===== config.mk =====
export PLATFORM = ihp-sg13g2
export DESIGN_NAME = sync_fifo
export DESIGN_NICKNAME = d
export VERILOG_FILES = /design/src/rtl/sync_fifo.sv
export SDC_FILE = /design/constraint.sdc
export NUM_CORES = 1
export LEC_CHECK = 0
export ABC_AREA = 0
export BUFFER_PORTS_ARGS = -buffer_cell sg13g2_buf_4
export CAP_MARGIN = 20
export CORE_ASPECT_RATIO = 1.75
export CORE_MARGIN = 24
export CORE_UTILIZATION = 30
export CTS_CLUSTER_SIZE = 6
export DETAILED_ROUTE_END_ITERATION = 10
export SLEW_MARGIN = 10
export SYNTH_ARGS = -nofsm -noshare
export SYNTH_HDL_FRONTEND = slang
export SYNTH_SLANG_ARGS = --single-unit

===== constraint.sdc =====
create_clock -name i_clk -period 1.7 [get_ports i_clk]
set_input_delay 0.085 -clock i_clk [delete_from_list [all_inputs] [get_ports i_clk]]
set_output_delay 0.085 -clock i_clk [all_outputs]
set_load 0.01 [all_outputs]

===== src/rtl/sync_fifo.sv =====
// Synchronous FIFO with occupancy count, threshold flags and sticky overflow/underflow.
// Define SYNC_FIFO_FWFT_EN for first-word fall-through reads; default is registered reads.
module sync_fifo #(
    parameter int unsigned WIDTH     = 32,
    parameter int unsigned DEPTH     = 16,
    parameter int unsigned AF_THRESH = DEPTH - 2,
    parameter int unsigned AE_THRESH = 2
) (
    input  logic                     i_clk,
    input  logic                     i_rst,
    input  logic [WIDTH-1:0]         i_wr_data,
    input  logic                     i_wr_en,
    input  logic                     i_rd_en,
    input  logic                     i_clr_err,
    output logic [WIDTH-1:0]         o_rd_data,
    output logic                     o_full_c,
    output logic                     o_empty_c,
    output logic                     o_almost_full_c,
    output logic                     o_almost_empty_c,
    output logic [$clog2(DEPTH):0]   o_count,
    output logic                     o_overflow,
    output logic                     o_underflow
);

    localparam int unsigned AW = $clog2(DEPTH);
    localparam int unsigned CW = AW + 1;

    logic [WIDTH-1:0] r_mem [DEPTH];
    logic [CW-1:0]    r_wr_ptr;
    logic [CW-1:0]    r_rd_ptr;
    logic [CW-1:0]    r_count;
    logic             r_overflow;
    logic             r_underflow;
    logic             w_wr_acc;
    logic             w_rd_acc;

    // Flags decode the registered count only, so acceptance never depends on same-cycle requests.
    assign o_full_c         = (r_count == CW'(DEPTH));
    assign o_empty_c        = (r_count == CW'(0));
    assign o_almost_full_c  = (r_count >= CW'(AF_THRESH));
    assign o_almost_empty_c = (r_count <= CW'(AE_THRESH));
    assign o_count          = r_count;
    assign o_overflow       = r_overflow;
    assign o_underflow      = r_underflow;

    assign w_wr_acc = i_wr_en && !o_full_c;
    assign w_rd_acc = i_rd_en && !o_empty_c;

    // Storage is intentionally not reset.
    always_ff @(posedge i_clk) begin
        if (w_wr_acc) begin
            r_mem[r_wr_ptr[AW-1:0]] <= i_wr_data;
        end
    end

    always_ff @(posedge i_clk or posedge i_rst) begin
        if (i_rst) begin
            r_wr_ptr <= '0;
            r_rd_ptr <= '0;
            r_count  <= '0;
        end else begin
            if (w_wr_acc) begin
                r_wr_ptr <= r_wr_ptr + CW'(1);
            end
            if (w_rd_acc) begin
                r_rd_ptr <= r_rd_ptr + CW'(1);
            end
            unique case ({w_wr_acc, w_rd_acc})
                2'b10:   r_count <= r_count + CW'(1);
                2'b01:   r_count <= r_count - CW'(1);
                default: r_count <= r_count;
            endcase
        end
    end

    // Sticky errors: a new violation in the clearing cycle keeps the flag set.
    always_ff @(posedge i_clk or posedge i_rst) begin
        if (i_rst) begin
            r_overflow  <= 1'b0;
            r_underflow <= 1'b0;
        end else begin
            if (i_wr_en && o_full_c) begin
                r_overflow <= 1'b1;
            end else if (i_clr_err) begin
                r_overflow <= 1'b0;
            end
            if (i_rd_en && o_empty_c) begin
                r_underflow <= 1'b1;
            end else if (i_clr_err) begin
                r_underflow <= 1'b0;
            end
        end
    end

`ifdef SYNC_FIFO_FWFT_EN
    assign o_rd_data = r_mem[r_rd_ptr[AW-1:0]];
`else
    logic [WIDTH-1:0] r_rd_data;

    always_ff @(posedge i_clk or posedge i_rst) begin
        if (i_rst) begin
            r_rd_data <= '0;
        end else if (w_rd_acc) begin
            r_rd_data <= r_mem[r_rd_ptr[AW-1:0]];
        end
    end

    assign o_rd_data = r_rd_data;
`endif

endmodule


===== ihp-sg13g2_excerpts/config.mk =====
# From ihp-sg13g2/config.mk (excerpt)
# The design's config.mk overrides what is set with ?=.
export DONT_USE_CELLS += \
sg13g2_lgcp_1 \
sg13g2_sighold \
sg13g2_slgcp_1 \
sg13g2_dfrbp_2
export IO_PLACER_V ?= Metal2
export IO_PLACER_H ?= Metal3
export CORE_MARGIN ?= 17.5
export PLACE_DENSITY ?= 0.65
export MIN_ROUTING_LAYER    ?= Metal2
export MAX_ROUTING_LAYER    ?= Metal5

===== ihp-sg13g2_excerpts/tech.lef =====
# From ihp-sg13g2/lef/sg13g2_tech.lef (excerpt)
LAYER Metal2
  TYPE ROUTING ;
  DIRECTION VERTICAL ;
  PITCH 0.48 ;
  WIDTH 0.20 ;
END Metal2
LAYER Metal3
  TYPE ROUTING ;
  DIRECTION HORIZONTAL ;
  PITCH 0.42 ;
  WIDTH 0.20 ;
END Metal3
LAYER Metal4
  TYPE ROUTING ;
  DIRECTION VERTICAL ;
  PITCH 0.48 ;
  WIDTH 0.20 ;
END Metal4
LAYER Metal5
  TYPE ROUTING ;
  DIRECTION HORIZONTAL ;
  PITCH 0.42 ;
  WIDTH 0.20 ;
END Metal5
# From ihp-sg13g2/lef/sg13g2_stdcell.lef (excerpt)
SITE CoreSite
  CLASS CORE ;
  SIZE 0.48 BY 3.78 ;
END CoreSite

===== ihp-sg13g2_excerpts/setRC.tcl =====
# From ihp-sg13g2/setRC.tcl (excerpt)
# kohm/um and pF/um, for estimates until the routed wires are extracted.
set_layer_rc -layer Metal2 -resistance 2.53519E-03 -capacitance 1.69121E-04
set_layer_rc -layer Metal3 -resistance 1.54329E-03 -capacitance 1.82832E-04
set_layer_rc -layer Metal4 -resistance 6.31424E-04 -capacitance 1.66454E-04
set_layer_rc -layer Metal5 -resistance 6.84051E-04 -capacitance 8.57431E-05
set_wire_rc -signal -resistance 2.07259E-03 -capacitance 1.73072E-04
set_wire_rc -clock -resistance 2.48603E-03 -capacitance 1.44812E-04

===== ihp-sg13g2_excerpts/cells.lib =====
/* Parts of the Liberty data used for synthesis and timing (excerpt, values as in the source).
   Cells: for some kinds of gate, the type with the most instances after synthesis (run 1). It also
   covers part of the worst setup path after layout (run 1). Delay tables are given for some arcs of
   that path. Of an arc's conditions, only those that set its delay on the path are kept. Everything
   else is left out. */
/* ihp-sg13g2/lib/sg13g2_stdcell_typ_1p20V_25C.lib */
library (sg13g2_stdcell_typ_1p20V_25C) {
  delay_model : table_lookup;
  capacitive_load_unit (1,pf);
  leakage_power_unit : "1pW";
  time_unit : "1ns";
  voltage_unit : "1V";
  nom_temperature : 25;
  nom_voltage : 1.2;
  operating_conditions (sg13g2_stdcell_typ_1p20V_25C) {
    process : 1;
    temperature : 25;
    voltage : 1.2;
  }
  lu_table_template (TIMING_DELAY_7x7ds1) {
    variable_1 : input_net_transition;
    variable_2 : total_output_net_capacitance;
  }
  cell (sg13g2_buf_1) {
    area : 7.2576;
    cell_leakage_power : 110.317;
    pin (X) {
      direction : "output";
      function : "A";
    }
    pin (A) {
      direction : "input";
      capacitance : 0.00226339;
    }
  }
  cell (sg13g2_dfrbpq_1) {
    area : 48.9888;
    cell_leakage_power : 510.516;
    pin (Q) {
      direction : "output";
      function : "IQ";
    }
    pin (CLK) {
      direction : "input";
      capacitance : 0.00276968;
    }
    pin (D) {
      direction : "input";
      capacitance : 0.00141962;
    }
    pin (RESET_B) {
      direction : "input";
      capacitance : 0.00508666;
    }
    ff (IQ,IQN) {
      clear : "RESET_B'";
      clocked_on : "CLK";
      next_state : "D";
    }
  }
  cell (sg13g2_mux2_1) {
    area : 18.144;
    cell_leakage_power : 246.339;
    pin (X) {
      direction : "output";
      function : "(!S*A0)+(S*A1)";
      timing () {
        related_pin : "S";
        timing_sense : negative_unate;
        timing_type : combinational;
        when : "(A0 * !A1)";
        cell_fall (TIMING_DELAY_7x7ds1) {
          index_1 ("0.0186, 0.0966, 0.174, 0.3294, 0.6408, 1.263, 2.5074");
          index_2 ("0.001, 0.0234, 0.039, 0.0648, 0.108, 0.18, 0.3");
          values ( \
            "0.138607, 0.204684, 0.240811, 0.299048, 0.395457, 0.555442, 0.821987", \
            "0.171992, 0.237997, 0.274246, 0.332492, 0.428918, 0.58914, 0.855724", \
            "0.193266, 0.259153, 0.295551, 0.353757, 0.450214, 0.610351, 0.876965", \
            "0.223782, 0.289763, 0.326061, 0.384371, 0.480781, 0.640974, 0.90745", \
            "0.268417, 0.334422, 0.370815, 0.429111, 0.525507, 0.685743, 0.952196", \
            "0.330238, 0.396961, 0.433315, 0.491585, 0.588106, 0.748273, 1.01484", \
            "0.412935, 0.481315, 0.517845, 0.576458, 0.672935, 0.833431, 1.0999" \
          );
        }
      }
    }
    pin (A0) {
      direction : "input";
      capacitance : 0.00278055;
    }
    pin (A1) {
      direction : "input";
      capacitance : 0.00288461;
    }
    pin (S) {
      direction : "input";
      capacitance : 0.00505031;
    }
  }
  cell (sg13g2_nand3_1) {
    area : 9.072;
    cell_leakage_power : 87.1848;
    pin (Y) {
      direction : "output";
      function : "!(A*B*C)";
      timing () {
        related_pin : "A";
        timing_sense : negative_unate;
        timing_type : combinational;
        cell_rise (TIMING_DELAY_7x7ds1) {
          index_1 ("0.0186, 0.0966, 0.174, 0.3294, 0.6408, 1.263, 2.5074");
          index_2 ("0.001, 0.0234, 0.039, 0.0648, 0.108, 0.18, 0.3");
          values ( \
            "0.0256186, 0.0893872, 0.132626, 0.204086, 0.323584, 0.523091, 0.854981", \
            "0.0492942, 0.132368, 0.176997, 0.248766, 0.368561, 0.568178, 0.900278", \
            "0.0610425, 0.166523, 0.216295, 0.290763, 0.410918, 0.610094, 0.942383", \
            "0.0764684, 0.219743, 0.282208, 0.3685, 0.496372, 0.6983, 1.03041", \
            "0.093772, 0.296743, 0.380926, 0.493789, 0.64748, 0.868578, 1.20932", \
            "0.109851, 0.394886, 0.516224, 0.669968, 0.874703, 1.14801, 1.53438", \
            "0.116703, 0.512206, 0.685813, 0.909425, 1.19502, 1.56868, 2.06045" \
          );
        }
      }
    }
    pin (A) {
      direction : "input";
      capacitance : 0.00287977;
    }
    pin (B) {
      direction : "input";
      capacitance : 0.00300949;
    }
    pin (C) {
      direction : "input";
      capacitance : 0.00297917;
    }
  }
}

# Word-level counts from Yosys, hierarchy flattened
# Memory sizes are Yosys's and may differ from the RTL's. A register that Yosys moved wholly into a read port is not among the register bits.
# Index checks and enable logic that the tools add are counted.
dict set report classes {
  n_addsub 4
  magnitude_cmp 2
  eq_ne 3
  muxes 6
  reduce_logical 10
}
# cell n
set ops {}
lappend ops {{adder 5 x 1 -> 5 bit, second input constant} 3}
lappend ops {{one-hot mux 5 bit (2 select lines)} 1}
lappend ops {{nonzero test 2 bit} 3}
lappend ops {{equality test 5 bit, second input constant} 1}
lappend ops {{>= comparator 5 x 4 -> 1 bit, second input constant} 1}
lappend ops {{less-or-equal comparator 5 x 2 -> 1 bit, second input constant} 1}
lappend ops {{logical NOT 5 bit} 1}
lappend ops {{2-to-1 mux 1 bit} 5}
lappend ops {{subtractor 5 x 1 -> 5 bit, second input constant} 1}
lappend ops {{logical AND 1 bit} 4}
lappend ops {{equality test 2 x 1 -> 1 bit, second input constant} 1}
lappend ops {{equality test 2 bit, second input constant} 1}
lappend ops {{logical NOT 1 bit} 2}
dict set report word_totals {
  reg_bits 17
  ram_bits 512
  in_bits 37
  output_inout_bits 43
  elab_cells 31
  mem_count 1
}
# name depth word_bits rd rd_ports_with_merged_regs wr line
set mem_list {}
lappend mem_list {r_mem 16 32 1 1 1 28} ;# logic [WIDTH-1:0] r_mem [DEPTH];

# Longest topological paths before layout
# Gate-level depths: netlist (run 1).
dict set report depth {
  word_depth 5
  ltp_mapped 9
  ltp_nobuf 4
}

# Least setup slack after synthesis (run 1)
# Ideal clock, no wire load.
dict set report synth_timing {
  path_type {flip-flop to flip-flop}
  from {register r_count[0] (netlist: o_count[0])}
  to {memory r_mem[3][10]}
  setup_ps 122
  t_arrival_ps 1165
  required_ps 1578
  slack_ps 413
  path_stages_with_launch 10
  path_buffers 5
  synth_period_minus_slack_ps 1287
  cell_sequence {dfrbpq_1 buf_16 or4_1 buf_4 o21ai_1 buf_8 nor4_2 buf_8 buf_16 mux2_1}
}
dict set report synth_between {
  elab_chain_cells 5
}
# item line
set synth_lines {}
lappend synth_lines {{start: declaration} 31} ;# logic [CW-1:0] r_count;
lappend synth_lines {{start signal: assignment} 69} ;# 2'b10: r_count <= r_count + CW'(1);
lappend synth_lines {{start signal: assignment} 70} ;# 2'b01: r_count <= r_count - CW'(1);
lappend synth_lines {{start signal: assignment} 71} ;# default: r_count <= r_count;
lappend synth_lines {{equality test 5 bit} 38} ;# assign o_full_c = (r_count == CW'(DEPTH));
lappend synth_lines {{logical NOT 1 bit} 46} ;# assign w_wr_acc = i_wr_en && !o_full_c;
lappend synth_lines {{logical AND 1 bit} 46}
lappend synth_lines {{2-to-1 mux 1 bit} 51} ;# if (w_wr_acc) begin
lappend synth_lines {{2-to-1 mux 1 bit (not written as such)} 52} ;# r_mem[r_wr_ptr[AW-1:0]] <= i_wr_data;
lappend synth_lines {{end: declaration} 28}
# No other way between the ends.

# Final worst setup path (run 1)
dict set report layout_timing {
  from {register r_count[0] (netlist: o_count[0])}
  to {memory r_mem[8][15]}
}
# Same word-level chain as after synthesis.

# Use of the excerpt's cells after synthesis (run 1)
# lib_cell n total_area_um2
set synth_cells_by_type {}
lappend synth_cells_by_type {mux2_1 619 11231.1}
lappend synth_cells_by_type {dfrbpq_1 559 27384.7}
lappend synth_cells_by_type {buf_1 75 544.3}
lappend synth_cells_by_type {nand3_1 16 145.2}
lappend synth_cells_by_type {{types not in the excerpt (29)} 320 8502.2}
lappend synth_cells_by_type {{all cells} 1589 47807.6}

# Worst setup path after layout (run 1), arc by arc
# With extracted wires. A load is pins plus wire; the timer also models wire resistance, so a delay can differ from the table's value at that load.
dict set report layout_launch {
  path_type {flip-flop to flip-flop}
  launch_clock_arrival_ns 0.3411
}
# lib_cell arc edges input_wire_delay_ns in_slew_ns load_pF cell_delay_ns out_arrival_ns
set layout_arcs {}
lappend layout_arcs {dfrbpq_1 CLK->Q rise->fall 0.0000 0.0226 0.0179 0.1974 0.5385}
lappend layout_arcs {nor4_2 A->Y fall->rise 0.0002 0.0628 0.0123 0.1932 0.7319}
lappend layout_arcs {a21oi_2 A2->Y rise->fall 0.0002 0.1594 0.0301 0.1579 0.8900}
lappend layout_arcs {buf_1 A->X fall->fall 0.0010 0.1223 0.0339 0.1725 1.0636}
lappend layout_arcs {nand3_1 A->Y fall->rise 0.0001 0.1108 0.0073 0.0760 1.1397}
lappend layout_arcs {buf_2 A->X rise->rise 0.0001 0.0587 0.1000 0.2181 1.3579}
lappend layout_arcs {buf_1 A->X rise->rise 0.0008 0.2082 0.0374 0.2163 1.5749}
lappend layout_arcs {mux2_1 S->X rise->fall 0.0005 0.1582 0.0036 0.1966 1.7720}
dict set report layout_capture {
  t_arrival_ns 1.7720
  required_ns 1.9253
  slack_ns 0.1533
}

==> impl_results.md, run 1 <==
* Post-placement cell count at 2258
* Num Clock Sinks at 559
* Final hold violation count at 0
* Comb pwr share at 0.263
* Setup slack after layout at 0.153 ns
* Worst-Margin Slew at 0.406 ns
* Tap Count at 0
* H-tree Lvls at 4
* CTS Root Cell: buf_16
* Relative slew margins at 0.838
* Via density per instance at 6.10
* Placement-stage cell area at 0.0523 mm2
* Final period utilization at 0.910
* Post-DP HPWL at 68.5 mm
* Share of cells above drive strength 1 at 0.130
* Clock Latency Late Sink at 0.35 ns
* I/O pin total at 80
* Vias at 14700
* RR Startpoint: o_count[0]
* Net Sw Frac at 0.208
* FF+latch count, synth at 559
* WL Metal4 at 1.44 mm
* First-pass DRT Iterations at 5
* Crit path kind: register to register
* Syn Inst Count at 1589
* Worst hold start: i_wr_data[29]
* R2R Setup Slk at 0.15 ns
* P&R area growth vs syn at 21.3%
* Leakage at 6740 nW
* First-pass GRT wire length at 135 mm
* Total global routing overflow at 0
* CTS Buf Count at 111
* PortBufs at 79
* WP data required at 1.93 ns
* Tot GR Track Use at 0.0596
* Full die area at 0.201 mm2
* WL Metal2 at 55.0 mm
* Chip width at 350 um
* DRC Markers at 0
* Setup tns final at 0 ns
* Final Instance Area at 0.0580 mm2
* Max-fanout violation count at 1
* Inserted Diodes at 0
* Max-slew violation count at 0
* Crit-path slowest cell: buf_2
* Power Dens Cells at 1010 mW/mm2
* Switching pwr at 12.1 mW
* Max-cap viol count at 0
* Non-Filler Instances at 2407
* DR WL Metal3 at 36.0 mm
* Clock tree buffer depth at 3
* Main area contributors after synthesis: dfrbpq_1 (57%), mux2_1 (23%), mux4_1 (11%)
* Minimum clock period at 1.55 ns
* Clock slew at reported path FFs at 0.02 ns
* Failing checks: max-fanout violations
* Worst reg2reg path endpoint: r_mem[8][15]
* Post-synth top area cell: dfrbpq_1
* Drt total wl at 92.4 mm
* Arr. time, crit path at 1.77 ns
* Initial Util at 0.302
* CP Launch Type: register
* P_int at 46.2 mW
* WHS at 0.106 ns
* CP max stage delay at 0.22 ns
* Seq pwr share at 0.497
* Finish-stage setup viols at 0
* Post-synth top area share at 0.573
* Crit. End Element: register
* CTS tree: built
* Worst slack, placed at 0.00842 ns
* Final Wtd Congestion at 0.470
* Min-Delay Endpoint: r_mem[15][29]
* Hold path cells at 3
* Core area at 0.158 mm2
* # nets final at 2442
* Status: complete, but fails checks
* Worst Reg-to-Reg Cells at 7
* Row cnt at 139
* Syn Area/Cell at 30.1 um2
* Setup Skew at 0.0174 ns
* CP most frequent cell: buf_1
* Fmax at 647 MHz
* Worst-path cell chain: nor4_2 -> a21oi_2 -> buf_1 -> nand3_1 -> buf_2 -> buf_1 -> mux2_1
* Largest net degree at the start of global routing at 17
* Vias in the first global route at 16200
* Critical path peak fanout at 8
* Clk pwr share at 0.240
* Post-DRT Antenna Nets at 0
* Synth warn at 1
* RSZ-0062 raised after global routing: no
* Post-Syn Area at 0.0478 mm2
* Sequential-to-total area share from yosys stat at 0.573
* Initial antenna violation count at 0
* Min-Delay Path Class: primary input to register
* Per-cell routed wire length at 38.4 um
* Number of distinct library cells after synthesis at 33
* Die height at 576 um
* Initial DRC count at 570
* Worst VDD drop at 22.0 mV
[cell families after synthesis]
| group | synth area share |
|---|---|
| flops | 0.573 |
| xor+xnor | 0.00364 |
| simple gates | 0.0116 |
| compound gates | 0.00231 |
| buf+inv | 0.0669 |
| other cells | 0.000152 |
| mux | 0.343 |
[cells in the mapped netlist]
cell type / number
nor2b_2: 1
a221oi_1: 1
buf_2: 33
or4_1: 1
o21ai_1: 3
nand3_1: 16
inv_2: 1
dfrbpq_1: 559
nor3_2: 1
a21o_1: 2
nand2_1: 6
inv_1: 7
xor2_1: 2
nor2b_1: 6
nor2_1: 7
a21oi_2: 1
nand2_2: 1
mux2_1: 619
a21oi_1: 2
and4_1: 4
buf_8: 42
mux4_1: 135
a22oi_1: 1
tiehi: 1
buf_16: 24
nor4_2: 2
buf_1: 75
nand2b_1: 1
buf_4: 16
or3_1: 1
nand4_1: 6
xnor2_1: 10
nor3_1: 2
[critical path, delay by kind of cell, from the launching register on]
kind	cells	cell delay (ns)
buffers and inverters	3	0.61
AND/OR/NAND/NOR	2	0.27
flip-flops	1	0.20
multiplexers	1	0.20
AO/OA/AOI/OAI	1	0.16
[worst max-delay path by stage]
stage / from / endpoint / slack [ns]
5_1_grt: o_count[0] / r_mem[10][18] / 0.02
2_1_floorplan: o_count[0] / r_mem[3][10] / 0.41
3_5_place_dp: r_rd_ptr[0] / o_rd_data[14] / 0.008
3_3_place_gp: o_count[0] / r_mem[9][13] / 0.1
4_1_cts: r_rd_ptr[0] / o_rd_data[14] / 0.005
6_report: o_count[0] / r_mem[8][15] / 0.15
[area by class of cell]
cell class / instances / area, um2
Clock inverter: 2 / 16.3
Timing Repair Buffer: 382 / 4480
Tie cell: 512 / 3720
Sequential cell: 559 / 27400
Clock buffer: 113 / 5130
Inverter: 8 / 45.4
Multi-Input combinational cell: 831 / 17200
Fill cell: 9438 / 100000
[sequential cells by signal, indices dropped and copies added (netlist names)]
register	count
o_rd_data	32
r_wr_ptr	4
o_overflow	1
o_underflow	1
o_count	5
r_rd_ptr	4
r_mem	512
[repair_timing]
action	in CTS	in global routing
gates resized for setup	0	3
setup endpoints to repair	0	41
endpoints found under the hold margin	63	0
setup buffers	0	4
hold buffers	30	0
[metrics by stage]
| stage | power [mW] | utilization |
|---|---|---|
| after floorplan | 40.5 | - |
| after global placement | 44.0 | 0.330 |
| after detailed placement | 44.5 | 0.330 |
| after CTS | 58.7 | 0.366 |
| after global routing | 60.5 | 0.366 |
| final | 58.3 | 0.366 |
[routing by layer]
| metal | GRT usage | share of wire | vias to the layer above |
|---|---|---|---|
| Metal2 | 0.161 | 0.60 | 6901 |
| Metal4 | 0.000765 | 0.016 | 2 |
| Metal1 | - | - | 7597 |
| Metal5 | 0 | 0.000022 | - |
| Metal3 | 0.0838 | 0.39 | 191 |
[power groups by stage]
stage / Combinational (mW) / Sequential (mW) / Clock [mW]
floorplan: 12.4 / 28.1 / 0
global placement: 15.1 / 28.9 / 0
detailed placement: 15.3 / 29.2 / 0
CTS: 15.5 / 29.0 / 14.1
global route: 16.4 / 29.5 / 14.6
finish: 15.3 / 29.0 / 14.0
[layout by cell type (no fill, tap or decap), types with 2 or more instances in the layout]
master	netlist	layout
buf_16	24	113
buf_4	16	107
nand4_1	6	6
xnor2_1	10	10
and4_1	4	3
xor2_1	2	2
buf_8	42	35
nand2_1	6	6
tiehi	1	512
buf_1	75	162
buf_2	33	48
nand3_1	16	16
a21oi_1	2	2
inv_1	7	8
nor2b_1	6	6
nor2_1	7	7
a21o_1	2	2
dfrbpq_1	559	559
dlygate4sd3_1	0	30
nor4_2	2	2
nor3_1	2	2
o21ai_1	3	3
mux2_1	619	619
mux4_1	135	135
(Power assumes the default switching activity.)
==> inputs of run 2 (changes only) <==
==> constraint.sdc (replaced) <==
create_clock -name i_clk -period 1.55 [get_ports i_clk]
set_input_delay 0.0775 -clock i_clk [delete_from_list [all_inputs] [get_ports i_clk]]
set_output_delay 0.0775 -clock i_clk [all_outputs]
set_load 0.01 [all_outputs]
==> impl_results.md, run 2 (synthesized netlist as in run 1, its figures left out) <==
* Final hold violation count at 0
* PortBufs at 79
* Inserted Diodes at 0
* Share of cells above drive strength 1 at 0.138
* Clock Latency Late Sink at 0.34 ns
* Vias at 14600
* Row cnt at 139
* Minimum clock period at 1.47 ns
* Final Wtd Congestion at 0.468
* CTS tree: built
* CP most frequent cell: mux2_1
* CP max stage delay at 0.40 ns
* Worst VDD drop at 14.2 mV
* Total global routing overflow at 0
* Finish-stage setup viols at 0
* # nets final at 2446
* Setup Skew at 0.0182 ns
* Power Dens Cells at 1100 mW/mm2
* Min-Delay Path Class: primary input to register
* Leakage at 6720 nW
* I/O pin total at 80
* Die height at 576 um
* DR WL Metal3 at 34.9 mm
* Max-cap viol count at 0
* Layout filler cell count at 9378
* WL Metal4 at 1.16 mm
* Most frequent cells in the layout: mux2_1 (619), dfrbpq_1 (556), tiehi (512)
* Commonest non-fill, non-tap cell in the layout: mux2_1
* Clock slew at reported path FFs at 0.02 ns
* Final period utilization at 0.950
* Full die area at 0.201 mm2
* WHS at 0.109 ns
* Tot GR Track Use at 0.0585
* Max reg flops at 512
* First-pass GRT wire length at 134 mm
* Chip width at 350 um
* WL Metal2 at 54.5 mm
* Via density per instance at 6.07
* Worst-path cell chain: buf_8 -> buf_8 -> mux4_1 -> mux2_1 -> mux2_1 -> mux2_1
* Post-placement cell count at 2256
* Max-slew violation count at 0
* P&R area growth vs syn at 22.4%
* Crit-path slowest cell: dfrbpq_1
* Vias in the first global route at 16300
* Arr. time, crit path at 1.70 ns
* Initial antenna violation count at 0
* CTS Root Cell: buf_16
* Post-DP HPWL at 67.3 mm
* DRC Markers at 0
* Max-fanout violation count at 1
* Fmax at 679 MHz
* Crit. End Element: register
* Initial Util at 0.302
* Failing checks: max-fanout violations
* Core area at 0.158 mm2
* Drt total wl at 90.6 mm
* RSZ-0062 raised after global routing: no
* Critical path peak fanout at 7
* CTS Buf Count at 111
* Total Power Consumption at 64.3 mW
* Tap Count at 0
* First-pass DRT Iterations at 5
* H-tree Lvls at 4
* Largest net degree at the start of global routing at 17
* WP data required at 1.78 ns
* Status: complete, but fails checks
* Crit path kind: register to register
* CP Launch Type: register
* Per-cell routed wire length at 37.6 um
* Worst-Margin Slew at 0.371 ns
* Relative slew margins at 0.852
* Post-DRT Antenna Nets at 0
* Clock tree buffer depth at 3
* Initial DRC count at 588
* Non-Filler Instances at 2411
* Num Clock Sinks at 559
* Setup tns final at 0 ns
run 2: cell count changes in the layout (fill, tap and decap cells not counted):
cell / delta
and4_2: -1
buf_1: -20
buf_4: -3
dlygate4sd3_1: +6
and4_1: +1
dfrbpq_1: -3
buf_8: +28
buf_2: -8
dfrbpq_2: +3
buf_16: +1
run 2: cell type report:
cell class                 instances  area [um2]  share of cell area
sequential                       559       27400               0.468
multi-input combinational        831       17200               0.294
clock buffer                     113        5130              0.0876
timing repair buffer             386        5020              0.0858
tie                              512        3720              0.0635
inverter                           8        45.4            0.000775
clock inverter                     2        16.3            0.000279
run 2: worst paths after layout:
kind / from / end / slack [ns] / cells past startpoint
max: r_rd_ptr[1] / o_rd_data[27] / 0.08 / 6
min: i_wr_data[3] / r_mem[6][3] / 0.11 / 3
max reg2reg: r_rd_ptr[1] / o_rd_data[27] / 0.08 / 6
min reg2reg: r_mem[13][25] / r_mem[13][25] / 0.31 / 1
max in group asynchronous: i_rst / r_rd_ptr[3] / 0.60 / 5
min in group asynchronous: i_rst / o_overflow / 0.44 / 4
run 2: layer usage:
layer | share of wire | up-vias | track usage
Metal5 | 0 | - | 0
Metal4 | 0.013 | 0 | 0.00122
Metal3 | 0.39 | 147 | 0.0818
Metal2 | 0.60 | 6884 | 0.158
Metal1 | - | 7614 | -
run 2: repair_timing:
action | in CTS | in global routing
setup buffers | 1 | 3
hold buffers | 35 | 1
gates resized for setup | 0 | 10
hold endpoints to repair | 93 | 1
endpoints found under the setup margin | 5 | 113
pin swaps | 0 | 2
run 2: power breakdown:
| group | internal, mW | switching, mW |
|---|---|---|
| logic | 11.3 | 5.87 |
| clock network | 10.6 | 4.81 |
| registers | 29.2 | 2.59 |
run 2: worst max-delay path, delay by kind of cell, from the launching register on:
kind | cells | cell delay (ns)
muxes | 4 | 0.68
DFF | 1 | 0.40
buffers and inverters | 2 | 0.29
run 2: stage by stage:
stage / worst slack (ns) / instance area [um2] / utilization
6_report: 0.0781 / 58500 / 0.370
4_1_cts: 0.0191 / 58500 / 0.369
3_3_place_gp: 0.0192 / 52700 / 0.333
3_5_place_dp: 0.0231 / 52700 / 0.333
5_1_grt: 0.000931 / 58500 / 0.370
2_1_floorplan: 0.263 / 51500 / -
